### src/rtl/clk_enable_divider.sv
// Multi-channel clock-enable generator: each channel divides clk by a programmable
// divisor and emits a one-cycle enable (pulse mode) or a toggling level (toggle mode).
//
// state | meaning
// IDLE  | stopped; outputs low; active config tracks the shadow every cycle
// RUN   | counting; enable after count reaches div-1; shadow applied at wrap/resync
module clk_enable_divider #(
  parameter int NUM_CH      = 2,
  parameter int CNT_W       = 8,
  parameter int DEFAULT_DIV = 3,
  localparam int CH_W       = (NUM_CH > 1) ? $clog2(NUM_CH) : 1
) (
  input  logic              clk,
  input  logic              RESET,
  input  logic              run,
  input  logic              resync,
  input  logic              cfg_wr,
  input  logic [CH_W-1:0]   cfg_ch,
  input  logic [CNT_W-1:0]  cfg_div,
  input  logic [CNT_W-1:0]  cfg_phase,
  input  logic              cfg_mode,
  output logic [NUM_CH-1:0] ce_out,
  output logic [NUM_CH-1:0] level_out,
  output logic [NUM_CH-1:0] busy
);

  localparam logic [0:0]       ST_IDLE = 1'b0;
  localparam logic [0:0]       ST_RUN  = 1'b1;
  localparam logic [CNT_W-1:0] ZERO    = '0;
  localparam logic [CNT_W-1:0] ONE     = CNT_W'(1);
  localparam logic [CNT_W-1:0] RST_DIV = CNT_W'(DEFAULT_DIV);

  for (genvar g = 0; g < NUM_CH; g++) begin : g_ch
    localparam logic [CH_W-1:0] CH_ID = CH_W'(g);

    logic [0:0]       state_q, state_d;
    logic [CNT_W-1:0] count_q, count_d;
    logic [CNT_W-1:0] div_q, div_d;
    logic             mode_q, mode_d;
    logic [CNT_W-1:0] sdiv_q, sdiv_d;
    logic [CNT_W-1:0] sphase_q, sphase_d;
    logic             smode_q, smode_d;
    logic             ce_q, ce_d;
    logic             level_q, level_d;

    logic             wr_hit;
    logic             at_term;
    logic [CNT_W-1:0] start_cnt;

    // Out-of-range cfg_ch values match no channel and are dropped.
    assign wr_hit    = cfg_wr && (cfg_ch == CH_ID);
    assign at_term   = (count_q == div_q - ONE);
    // Start/resync value from the shadow, clamped into the new period.
    assign start_cnt = (sphase_q >= sdiv_q) ? (sdiv_q - ONE) : sphase_q;

    always_comb begin
      sdiv_d   = wr_hit ? cfg_div   : sdiv_q;
      sphase_d = wr_hit ? cfg_phase : sphase_q;
      smode_d  = wr_hit ? cfg_mode  : smode_q;
      state_d  = state_q;
      count_d  = count_q;
      div_d    = div_q;
      mode_d   = mode_q;
      ce_d     = 1'b0;
      level_d  = 1'b0;

      if (state_q == ST_IDLE) begin
        div_d   = sdiv_q;
        mode_d  = smode_q;
        count_d = ZERO;
        if (run && (sdiv_q != ZERO)) begin
          state_d = ST_RUN;
          count_d = start_cnt;
          ce_d    = (start_cnt == sdiv_q - ONE);
          level_d = smode_q & ce_d;
        end
      end else if (!run || (div_q == ZERO)) begin
        state_d = ST_IDLE;
        count_d = ZERO;
      end else if (resync || at_term) begin
        // Period boundary: the shadow becomes active; resync takes priority over the wrap.
        div_d  = sdiv_q;
        mode_d = smode_q;
        if (sdiv_q == ZERO) begin
          state_d = ST_IDLE;
          count_d = ZERO;
        end else begin
          count_d = resync ? start_cnt : ZERO;
          ce_d    = (count_d == sdiv_q - ONE);
          level_d = smode_q & (resync ? ce_d : (level_q ^ ce_d));
        end
      end else begin
        count_d = count_q + ONE;
        ce_d    = (count_d == div_q - ONE);
        level_d = mode_q & (level_q ^ ce_d);
      end
    end

    always_ff @(posedge clk) begin
      if (RESET) begin
        state_q  <= ST_IDLE;
        count_q  <= ZERO;
        div_q    <= RST_DIV;
        mode_q   <= 1'b0;
        sdiv_q   <= RST_DIV;
        sphase_q <= ZERO;
        smode_q  <= 1'b0;
        ce_q     <= 1'b0;
        level_q  <= 1'b0;
      end else begin
        state_q  <= state_d;
        count_q  <= count_d;
        div_q    <= div_d;
        mode_q   <= mode_d;
        sdiv_q   <= sdiv_d;
        sphase_q <= sphase_d;
        smode_q  <= smode_d;
        ce_q     <= ce_d;
        level_q  <= level_d;
      end
    end

    assign ce_out[g]    = ce_q;
    assign level_out[g] = level_q;
    assign busy[g]      = (state_q == ST_RUN);
  end

endmodule

### config.mk
export PLATFORM = ihp-sg13g2
export DESIGN_NAME = clk_enable_divider
export DESIGN_NICKNAME = d
export VERILOG_FILES = /design/src/rtl/clk_enable_divider.sv
export SDC_FILE = /design/constraint.sdc
export NUM_CORES = 1
export LEC_CHECK = 0
export BUFFER_PORTS_ARGS = -buffer_cell sg13g2_buf_2
export CAP_MARGIN = 5
export CORE_UTILIZATION = 40
export CTS_BUF_LIST = sg13g2_buf_4
export CTS_CLUSTER_SIZE = 8
export DETAILED_ROUTE_END_ITERATION = 7
export GPL_ROUTABILITY_DRIVEN = 0
export HOLD_SLACK_MARGIN = 0.08
export PLACE_DENSITY = 0.63
export SYNTH_ARGS = -nofsm -noshare
export SYNTH_HDL_FRONTEND = slang
export SYNTH_SLANG_ARGS = --single-unit
### constraint.sdc
create_clock -name clk -period 1.96 [get_ports clk]
set_clock_uncertainty 0.15 [all_clocks]
set_input_delay 0.392 -clock clk [delete_from_list [all_inputs] [get_ports clk]]
set_output_delay 0.392 -clock clk [all_outputs]
set_load 0.02 [all_outputs]
==> results by group, run 1 <==
Floorplanning
  – Tap cells: 0
  – CORE AREA: ~24000 µm²
  – IO Pins: 29
  – Die Area: about 37000 µm²
  – Starting Density: 0.408
  – Chip width: 193 µm
  – Die height: 193 µm
  – Site Rows: a little over 40

Yosys
  – Post-Syn Area: 9960 µm²
  – Synth top area cells: dfrbpq_1 36%, nand2_1 7.5%, a21oi_1 5.4%, mux2_1 4.6%, xnor2_1 4.5%
  – Simple-gate share of the synthesized area: 0.281
  – Biggest area consumer among synthesized cells: dfrbpq_1
  – Post-synthesis mux area share: 0.0456
  – Xor/xnor share of the synthesized area: 0.0787
  – Ys flop type: dfrbpq_1
  – Share of the synthesized area in the top cell type: 0.364
  – Synth cell types: 34
  – Compound-Gate Fraction of Synth Area: 0.140
  – Combinational family with the most area after synthesis: simple AND/OR/NAND/NOR gates
  – YS warnings: 1
  – Avg Cell Area, Syn: 14.1 µm²
  – Yosys reg bits: 74
  – Seq/Total Area, Yosys: 0.364
  – Syn Inst Count: between 700 and 800

Setup path
  – Kind of critical path: register to register
  – Slowest CP cell: dfrbpq_2
  – Crit-path max FO: 8
  – Worst path required time: about 2.0 ns
  – Worst-path cell chain: nor3_2 -> buf_1 -> a21oi_2 -> or3_1 -> a221oi_1 -> o21ai_1 -> o21ai_1 -> buf_4 -> mux2_1 -> and2_1
  – Critical path launch point type: register
  – CP endpoint kind: register
  – CP max stage delay: ~0.21 ns
  – Reg2reg path depth: 10
  – Worst R2R Setup Slack: 0.06 ns
  – Critical path arrival: between 1.5 and 2 ns
  – Most frequent CP cell: o21ai_1
  – R2R Path Start: g_ch[1].div_q[1]$_SDFFE_PP1P_
  – FF-to-FF End: g_ch[1].div_q[5]$_SDFFE_PP0P_

Power and ir drop
  – Power per Cell Area: 306 nW/µm²
  – Clock power share: 0.210
  – Sequential power share: 0.644
  – P_leak: 872 nW
  – P_sw: 0.000696 W
  – Comb pwr share: 0.145
  – Sw Share: 0.209
  – P_int: 0.00264 W
  – Peak supply drop: 6.49 mV

Detailed routing
  – Vias: 5012
  – Antenna Nets Post-Route: 0
  – Final wirelength: 19300 µm
  – Routed wire per std cell: about 23 µm
  – Vias per cell: 6.00
  – DR iter-0 viols: 306
  – 1st-pass router iterations: 4
  – # DRC: 0

Global route
  – Vias in the first global route: 5050
  – Antenna violations before repair: 0
  – Pin count of the biggest net entering global routing: 17
  – All-Layer GR Usage: 0.0712
  – Grt ovf: 0
  – First-pass GRT wire length: 30700 µm

Clock tree
  – Clock buffer depth: 2
  – Root buffer cell: buf_4
  – Clock Sinks: 74
  – CTS Hold Bufs: 0
  – H-tree Lvls: 4
  – CTS buffer count: 17
  – Latest clock arrival within the worst-skew pair: approximately 0.3 ns
  – CTS tree: built
  – CTS clock-pin slew for the worst setup and hold paths: 0.04 ns

STA
  – Fin. Hold Viols: 0
  – Fmax: 0.528 GHz
  – Max-fanout violation count: 1
  – Final min period: 1.90 ns
  – Total negative slack: 0 ns
  – Max-slew violations: 0
  – Final worst-path setup slack: about 0.065 ns
  – Worst slew margin: 0.827
  – Worst slew pin tran: between 0.4 and 0.5 ns
  – Final setup viols: 0
  – Final period utilization: 0.967

Hold path
  – Hold Startpoint: cfg_phase[5]
  – Hold path endpoint: g_ch[0].sphase_q[5]$_SDFFE_PP0P_
  – Hold path cells: 3
  – Tightest Hold Check Type: primary input to register

Placement
  – Place WS: 0.0586 ns
  – DP Wirelength: 15100 µm
  – I/O Buffers: 28

Layout
  – Most frequent cells in the layout: 103 x nand2_1, 74 x tiehi, 72 x buf_1
  – Share of layout cells above drive strength 1: 0.0909
  – Fillers: 1549
  – Ant. Diodes: 0
  – Layout area overhead: 9.51%
  – Nets: about 860
  – Commonest non-fill, non-tap cell in the layout: nand2_1
  – Final core utilization: 0.447

Flow run
  – Max-Cap Viols: 0

Status
  – Failing checks: max-fanout violations
  – Status: complete, but fails checks
[worst max-delay path: cells and delay by family, from the launching register on]
family,cells,cell delay (ns)
AOI/OAI and AO/OA,4,0.57
and+or+nand+nor,3,0.39
buffers and inverters,2,0.30
DFF,1,0.21
muxes,1,0.16
[routing by layer]
metal,vias to the layer above,track usage,wire (µm)
Metal5,-,0,13
Metal2,2301,0.172,9950
Metal1,2594,-,-
Metal4,5,0.000360,556
Metal3,112,0.118,8830
[cell families after synthesis]
family          after synthesis
simple gates                316
compound gates              141
buf+inv                      95
flops                        74
xor+xnor                     54
mux                          25
other cells                   1
[per-stage QoR]
step	total power (W)	std cells	hold slack (ns)	instance area [µm²]
floorplan	0.00252	779	0.119	10500
detailed placement	0.00263	791	0.145	10400
finish	0.00333	836	0.136	10900
global placement	0.00262	791	0.138	10400
global route	0.00348	836	0.0894	10900
CTS	0.00333	814	0.114	10700
[state kept, by name (all words and copies together), names as in the netlist]
name and count:
g_ch.sphase_q 16, g_ch.div_q 16, g_ch.sdiv_q 16, g_ch.mode_q 2, g_ch.state_q 2, g_ch.count_q 16
g_ch.smode_q 2, g_ch.ce_q 2, g_ch.level_q 2
[Yosys cell counts (23+ instances only)]
cell and instances:
nand2_1 103, dfrbpq_1 74, a21oi_1 59, nor2_1 45
o21ai_1 45, buf_1 38, xnor2_1 31, nor2b_1 28
mux2_1 25, nand2b_1 25, and2_1 24, xor2_1 23
[power by group through the flow]
stage | clock, W | combinational [W] | sequential (W)
6_report | 0.000702 | 0.000484 | 0.00215
5_1_grt | 0.000796 | 0.000535 | 0.00215
4_1_cts | 0.000727 | 0.000460 | 0.00215
3_5_place_dp | 0 | 0.000458 | 0.00217
3_3_place_gp | 0 | 0.000448 | 0.00217
2_1_floorplan | 0 | 0.000385 | 0.00214
[area by class of cell]
class | instances | area (µm²) | share of cell area
Sequential cell | 74 | 3640 | 0.334
Clock inverter | 6 | 32.7 | 0.00300
Clock buffer | 17 | 247 | 0.0226
Inverter | 22 | 123 | 0.0113
Timing Repair Buffer | 107 | 865 | 0.0794
Multi-Input combinational cell | 536 | 5460 | 0.501
Tie cell | 74 | 537 | 0.0493
[worst max path at each step]
stage / startpoint / endpoint / cells after the start
after floorplan: g_ch[0].div_q[0]$_SDFFE_PP1P_ / g_ch[0].div_q[7]$_SDFFE_PP0P_ / 11
after global placement: g_ch[1].div_q[4]$_SDFFE_PP0P_ / g_ch[1].div_q[1]$_SDFFE_PP1P_ / 9
after detailed placement: g_ch[1].div_q[4]$_SDFFE_PP0P_ / g_ch[1].div_q[1]$_SDFFE_PP1P_ / 10
after CTS: g_ch[1].div_q[4]$_SDFFE_PP0P_ / g_ch[1].div_q[1]$_SDFFE_PP1P_ / 10
after global routing: g_ch[1].div_q[1]$_SDFFE_PP1P_ / g_ch[1].div_q[0]$_SDFFE_PP1P_ / 11
final: g_ch[1].div_q[1]$_SDFFE_PP1P_ / g_ch[1].div_q[5]$_SDFFE_PP0P_ / 10
[timing repair]
item | CTS | global route
gates resized for setup | 0 | 16
setup buffers | 0 | 22
endpoints found under the setup margin | 0 | 31
Power figures use the tool's default switching activity.
==> inputs of run 2 (changes only) <==
- ABC_AREA: unset -> 1
- PLACE_DENSITY: 0.63 -> 0.64
==> results by group, run 2 <==
Yosys
  – Yosys reg bits: 74
  – Simple-gate share of the synthesized area: 0.247
  – YS warnings: 1
  – Synth cell types: 29
  – Post-Syn Area: 9420 µm²
  – Top-count cell post-synth: nand2_1
  – Synth cell count leaders: 106 x nand2_1, 86 x inv_1, 82 x o21ai_1
  – Syn Inst Count: 715
  – Synth top area cells: dfrbpq_1 38%, nand2_1 8.2%, xnor2_1 8.0%, o21ai_1 7.9%, a21oi_1 7.7%
  – Combinational family with the most area after synthesis: simple AND/OR/NAND/NOR gates
  – Avg Cell Area, Syn: 13.2 µm²
  – Post-synthesis mux area share: 0
  – Compound-Gate Fraction of Synth Area: 0.171
  – Xor/xnor share of the synthesized area: 0.0955
  – Biggest area consumer among synthesized cells: dfrbpq_1
  – Ys flop type: dfrbpq_1
  – Share of the synthesized area in the top cell type: 0.385
  – Seq/Total Area, Yosys: 0.385

Layout
  – Share of layout cells above drive strength 1: 0.167
  – Most frequent cells in the layout: 87 x inv_1, 87 x nand2_1, 82 x o21ai_1
  – Footprint of the multi-input gates: 4940 µm²
  – Nets: 915
  – Ant. Diodes: 0
  – Layout area overhead: 17.4%
  – Fillers: 1482
  – Storage cell area: 3640 µm²
  – Post-route design area: between 10000 and 15000 µm²

Clock tree
  – CTS buffer count: 17
  – Clock Sinks: 74
  – CTS Hold Bufs: 0
  – Clock buffer depth: 2
  – CTS tree: built
  – Latest clock arrival within the worst-skew pair: approximately 0.29 ns
  – CTS clock-pin slew for the worst setup and hold paths: 0.04 ns
  – H-tree Lvls: 4
  – Root buffer cell: buf_4

Global route
  – All-Layer GR Usage: 0.0697
  – Antenna violations before repair: 0
  – Grt ovf: 0
  – Vias in the first global route: around 5000
  – Pin count of the biggest net entering global routing: 17
  – First-pass GRT wire length: 28900 µm

Detailed routing
  – 1st-pass router iterations: 4
  – Vias: between 4000 and 5000
  – Vias per cell: 5.44
  – DR iter-0 viols: around 240
  – Antenna Nets Post-Route: 0
  – Routed wire per std cell: about 20 µm
  – Final wirelength: 18200 µm
  – # DRC: 0

Power and ir drop
  – Peak supply drop: 10.1 mV
  – Power per Cell Area: 330 nW/µm²
  – P_leak: 785 nW

Setup path
  – Critical path buffers and inverters: 2
  – Critical path launch point type: register
  – CP max stage delay: approximately 0.21 ns
  – Critical path depth in cells: 17
  – Critical path arrival: roughly 2 ns
  – Crit path max-delay family: simple AND/OR/NAND/NOR gates
  – Reg2reg path depth: 17
  – Worst-path cell chain: inv_2 -> nand2_1 -> nor2b_1 -> nand2_1 -> nand2_1 -> nand2_2 -> nand2_2 -> nand2_2 -> nand2_2 -> nand2_2 -> buf_2 -> o21ai_1 -> o21ai_1 -> nor4_1 -> nand4_1 -> nand2b_1 -> a21oi_2
  – Slowest CP cell: nand4_1
  – CP endpoint kind: register
  – Crit-path max FO: 5
  – Worst path required time: 1.98 ns
  – Kind of critical path: register to register
  – Most frequent CP cell: nand2_2

Floorplanning
  – Starting Density: 0.407
  – Chip width: 188 µm
  – Die Area: 35500 µm²
  – CORE AREA: 23200 µm²
  – Tap cells: 0
  – Die height: about 190 µm
  – Site Rows: 40
  – IO Pins: 29

Status
  – Failing checks: max-fanout violations
  – Status: complete, but fails checks

STA
  – Max-slew violations: 0
  – Fin. Hold Viols: 0
  – Final setup viols: 0
  – Final period utilization: 0.987
  – Final min period: 1.94 ns
  – Worst hold margin: 0.127 ns
  – Worst slew margin: 0.901
  – Max-fanout violation count: 1
  – Fmax: 0.517 GHz
  – RSZ-0062 raised after global routing: true
  – Worst slew pin tran: 0.249 ns

Placement
  – I/O Buffers: 28
  – DP Wirelength: 14800 µm
  – Placed Instance Area: around 10000 µm²

Flow run
  – Max-Cap Viols: 0

Hold path
  – Tightest Hold Check Type: primary input to register
  – Hold path cells: 3
==> run 2: changes by cell type after synthesis, sizes merged, moves of 21 or more <==
cell	previous run	this run
xnor2	31	52
and2	24	3
buf	73	36
nor2b	28	3
o21ai	45	82
nand3	19	42
inv	22	94
mux2	25	0
==> run 2: cells by family (layout without fill, tap and decap cells) <==
group,after synthesis,after routing
DFF,74,74
xor gates and xnor gates,62,62
buffers and inverters,130,238
other,1,74
AOI/OAI and AO/OA,174,174
and+or+nand+nor,274,274
==> run 2: power breakdown <==
group / switching [W] / internal, W
Sequential: 0.0000559 / 0.00215
Combinational: 0.000449 / 0.000313
Clock: 0.000354 / 0.000325
Total: 0.000859 / 0.00279
==> run 2: final cells by class <==
class | instances | area share
Timing Repair Buffer | 121 | 0.100
Multi-Input combinational cell | 510 | 0.447
Inverter | 94 | 0.0494
Clock inverter | 6 | 0.00295
Tie cell | 74 | 0.0486
Clock buffer | 17 | 0.0223
Sequential cell | 74 | 0.329
==> run 2: metal layers <==
| metal | up-vias | GRT usage | wire length, µm |
|---|---|---|---|
| Metal3 | 79 | 0.122 | 8970 |
| Metal5 | - | 0 | 0 |
| Metal2 | 2142 | 0.160 | 8710 |
| Metal4 | 0 | 0 | 516 |
| Metal1 | 2653 | - | - |
==> run 2: worst reg2reg max path, stage delays in order, from the launching register on <==
cell      delay [ns]
dfrbpq_1        0.19
inv_2           0.05
nand2_1         0.04
nor2b_1         0.10
nand2_1         0.06
nand2_1         0.05
nand2_2         0.05
nand2_2         0.04
nand2_2         0.05
nand2_2         0.04
nand2_2         0.09
buf_2           0.11
o21ai_1         0.15
o21ai_1         0.09
nor4_1          0.13
nand4_1         0.21
nand2b_1        0.14
a21oi_2         0.07
==> run 2: worst paths after layout <==
| kind | from | endpoint | slack [ns] |
|---|---|---|---|
| min | cfg_phase[6] | g_ch[0].sphase_q[6]$_SDFFE_PP0P_ | 0.13 |
| min reg2reg | g_ch[1].smode_q$_SDFFE_PP0P_ | g_ch[1].level_q$_SDFF_PP0_ | 0.17 |
| max reg2reg | g_ch[0].sphase_q[3]$_SDFFE_PP0P_ | g_ch[0].level_q$_SDFF_PP0_ | 0.02 |
| max | g_ch[0].sphase_q[3]$_SDFFE_PP0P_ | g_ch[0].level_q$_SDFF_PP0_ | 0.02 |
==> run 2: through the flow <==
step / total power, W / cells / setup TNS, ns / util / setup slack (ns)
final: 0.00365 / 896 / 0 / 0.478 / 0.0249
after global placement: 0.00289 / 857 / 0 / 0.448 / 0.00189
after CTS: 0.00359 / 881 / 0 / 0.461 / 0.00476
after detailed placement: 0.00290 / 857 / -0.0255 / 0.448 / -0.0169
after global routing: 0.00384 / 896 / -1.76 / 0.478 / -0.133
after floorplan: 0.00274 / 788 / 0 / - / 0.133
==> run 2: repair_timing <==
item / 4_1_cts / 5_1_grt
endpoints found under the setup margin: 3 / 31
resized for setup: 5 / 60
pin swaps: 1 / 24
gates cloned: 0 / 0
hold endpoints to repair: 0 / 0
setup buffers: 1 / 15
==> inputs of run 3 (changes only) <==
- ABC_AREA: 1 -> unset
- MAX_ROUTING_LAYER: unset -> Metal4
- PLACE_DENSITY: 0.64 -> 0.63
==> results by group, run 3 (synthesized netlist as in run 1, its figures left out) <==
Status
  – Status: complete, but fails checks
  – Failing checks: max-fanout violations

Clock tree
  – CTS Hold Bufs: 0
  – CTS clock-pin slew for the worst setup and hold paths: 0.04 ns
  – H-tree Lvls: 4
  – CTS tree: built
  – Latest clock arrival within the worst-skew pair: 0.30 ns
  – Clock Sinks: 74
  – Root buffer cell: buf_4
  – Clock buffer depth: 2
  – CTS buffer count: 17

STA
  – Total negative slack: 0 ns
  – Max-fanout violation count: 1
  – Max-slew violations: 0
  – Fmax: roughly 0.53 GHz
  – Fin. Hold Viols: 0
  – Worst slew pin tran: between 0.4 and 0.5 ns
  – Final period utilization: 0.962
  – Worst slew margin: 0.839
  – Final setup viols: 0
  – Worst hold margin: around 0.13 ns
  – Final min period: around 1.9 ns

Hold path
  – Tightest Hold Check Type: primary input to register

Detailed routing
  – DR iter-0 viols: 273
  – Routed wire per std cell: between 20 and 25 µm
  – Antenna Nets Post-Route: 0
  – Vias: 5001
  – Vias per cell: 5.98
  – # DRC: 0
  – Final wirelength: 19400 µm
  – 1st-pass router iterations: 5

Global route
  – Antenna violations before repair: 0
  – GRT busiest layer: Metal2
  – All-Layer GR Usage: 0.0986
  – Metal3 GRT Util: 0.117
  – First-pass GRT wire length: approximately 31000 µm
  – Metal4 usage: 0.000360
  – Pin count of the biggest net entering global routing: 17
  – Metal2 Usage GRT: 0.174
  – Grt ovf: 0
  – Vias in the first global route: 5078

Power and ir drop
  – P_int: 0.00264 W
  – P_sw: ~0.0007 W
  – Power per Cell Area: between 300 and 400 nW/µm²
  – Peak supply drop: 6.48 mV
  – Sw Share: 0.210
  – Pwr Total: 0.00334 W
  – Comb pwr share: 0.145
  – Clock power share: 0.212
  – P_leak: 872 nW
  – Sequential power share: 0.644

Setup path
  – Crit path max-delay family: compound AO/OA/AOI/OAI gates
  – Crit-path max FO: 8
  – Most frequent CP cell: o21ai_1
  – Critical path launch point type: register
  – Critical path arrival: 1.92 ns
  – Worst path required time: a little under 2 ns
  – Kind of critical path: register to register
  – Critical path buffers and inverters: 2
  – CP endpoint kind: register
  – CP max stage delay: 0.21 ns
  – Worst-path cell chain: nor3_2 -> buf_1 -> a21oi_2 -> or3_1 -> a221oi_1 -> o21ai_1 -> o21ai_1 -> buf_4 -> mux2_1 -> and2_1
  – Slowest CP cell: dfrbpq_2

Placement
  – I/O Buffers: 28
  – Dpl cells: between 700 and 800
  – DP Wirelength: ~15000 µm

Layout
  – Share of layout cells above drive strength 1: 0.0909
  – Finished Layout Cells: 836
  – Commonest non-fill, non-tap cell in the layout: nand2_1
  – Ant. Diodes: 0
  – Final core utilization: 0.447
  – Nets: 855
  – Layout area overhead: 9.51%
  – Fillers: 1549
  – Most frequent cells in the layout: 103 x nand2_1, 74 x tiehi, 72 x buf_1

Floorplanning
  – Die Area: 37200 µm²
  – IO Pins: 29
  – Site Rows: 41
  – Die height: between 150 and 200 µm
  – Tap cells: 0
  – CORE AREA: 24400 µm²
  – Starting Density: 0.408
  – Chip width: 193 µm

Flow run
  – Max-Cap Viols: 0
run 3: stage by stage:
| stage | setup WS, ns | instance area (µm²) |
|---|---|---|
| 2_1_floorplan | 0.174 | 10500 |
| 3_3_place_gp | 0.128 | 10400 |
| 3_5_place_dp | 0.0586 | 10400 |
| 4_1_cts | 0.0278 | 10700 |
| 5_1_grt | -0.0255 | 10900 |
| 6_report | 0.0737 | 10900 |
run 3: timing repair:
item / 4_1_cts / 5_1_grt
endpoints found under the setup margin: 0 / 31
setup buffers: 0 / 22
hold endpoints to repair: 0 / 0
resized for setup: 0 / 16
run 3: worst paths after layout:
| kind | depth (start not counted) | from | to | slack (ns) |
|---|---|---|---|---|
| worst max-delay path | 10 | g_ch[1].div_q[1]$_SDFFE_PP1P_ | g_ch[1].div_q[5]$_SDFFE_PP0P_ | 0.07 |
| worst min-delay path | 3 | cfg_phase[5] | g_ch[0].sphase_q[5]$_SDFFE_PP0P_ | 0.13 |
| worst max register to register | 10 | g_ch[1].div_q[1]$_SDFFE_PP1P_ | g_ch[1].div_q[5]$_SDFFE_PP0P_ | 0.07 |
| worst min register to register | 2 | g_ch[0].sphase_q[6]$_SDFFE_PP0P_ | g_ch[0].sphase_q[6]$_SDFFE_PP0P_ | 0.15 |
run 3: power groups by stage:
stage / combinational (W) / clock (W) / sequential, W
CTS: 0.000460 / 0.000727 / 0.00215
floorplan: 0.000385 / 0 / 0.00214
global route: 0.000535 / 0.000795 / 0.00215
finish: 0.000483 / 0.000707 / 0.00215
detailed placement: 0.000458 / 0 / 0.00217
global placement: 0.000448 / 0 / 0.00217
run 3: routing by layer:
layer	wire [µm]	part of all wire
Metal5	0	0
Metal4	664	0.034
Metal3	8820	0.46
Metal2	9890	0.51
run 3: worst register-to-register path, delay by kind of cell, from the launching register on:
family / cells / stage delay (ns)
AND/OR/NAND/NOR: 3 / 0.40
flip-flops: 1 / 0.21
AO/OA/AOI/OAI: 4 / 0.56
buffers and inverters: 2 / 0.30
multiplexers: 1 / 0.16
run 3: cell type report:
type	instances	area (µm²)	share of cell area
clock buffer	17	247	0.0226
clock inverter	6	32.7	0.00300
inverter	22	123	0.0113
multi-input combinational	536	5460	0.501
sequential	74	3640	0.334
tie	74	537	0.0493
timing repair buffer	107	865	0.0794
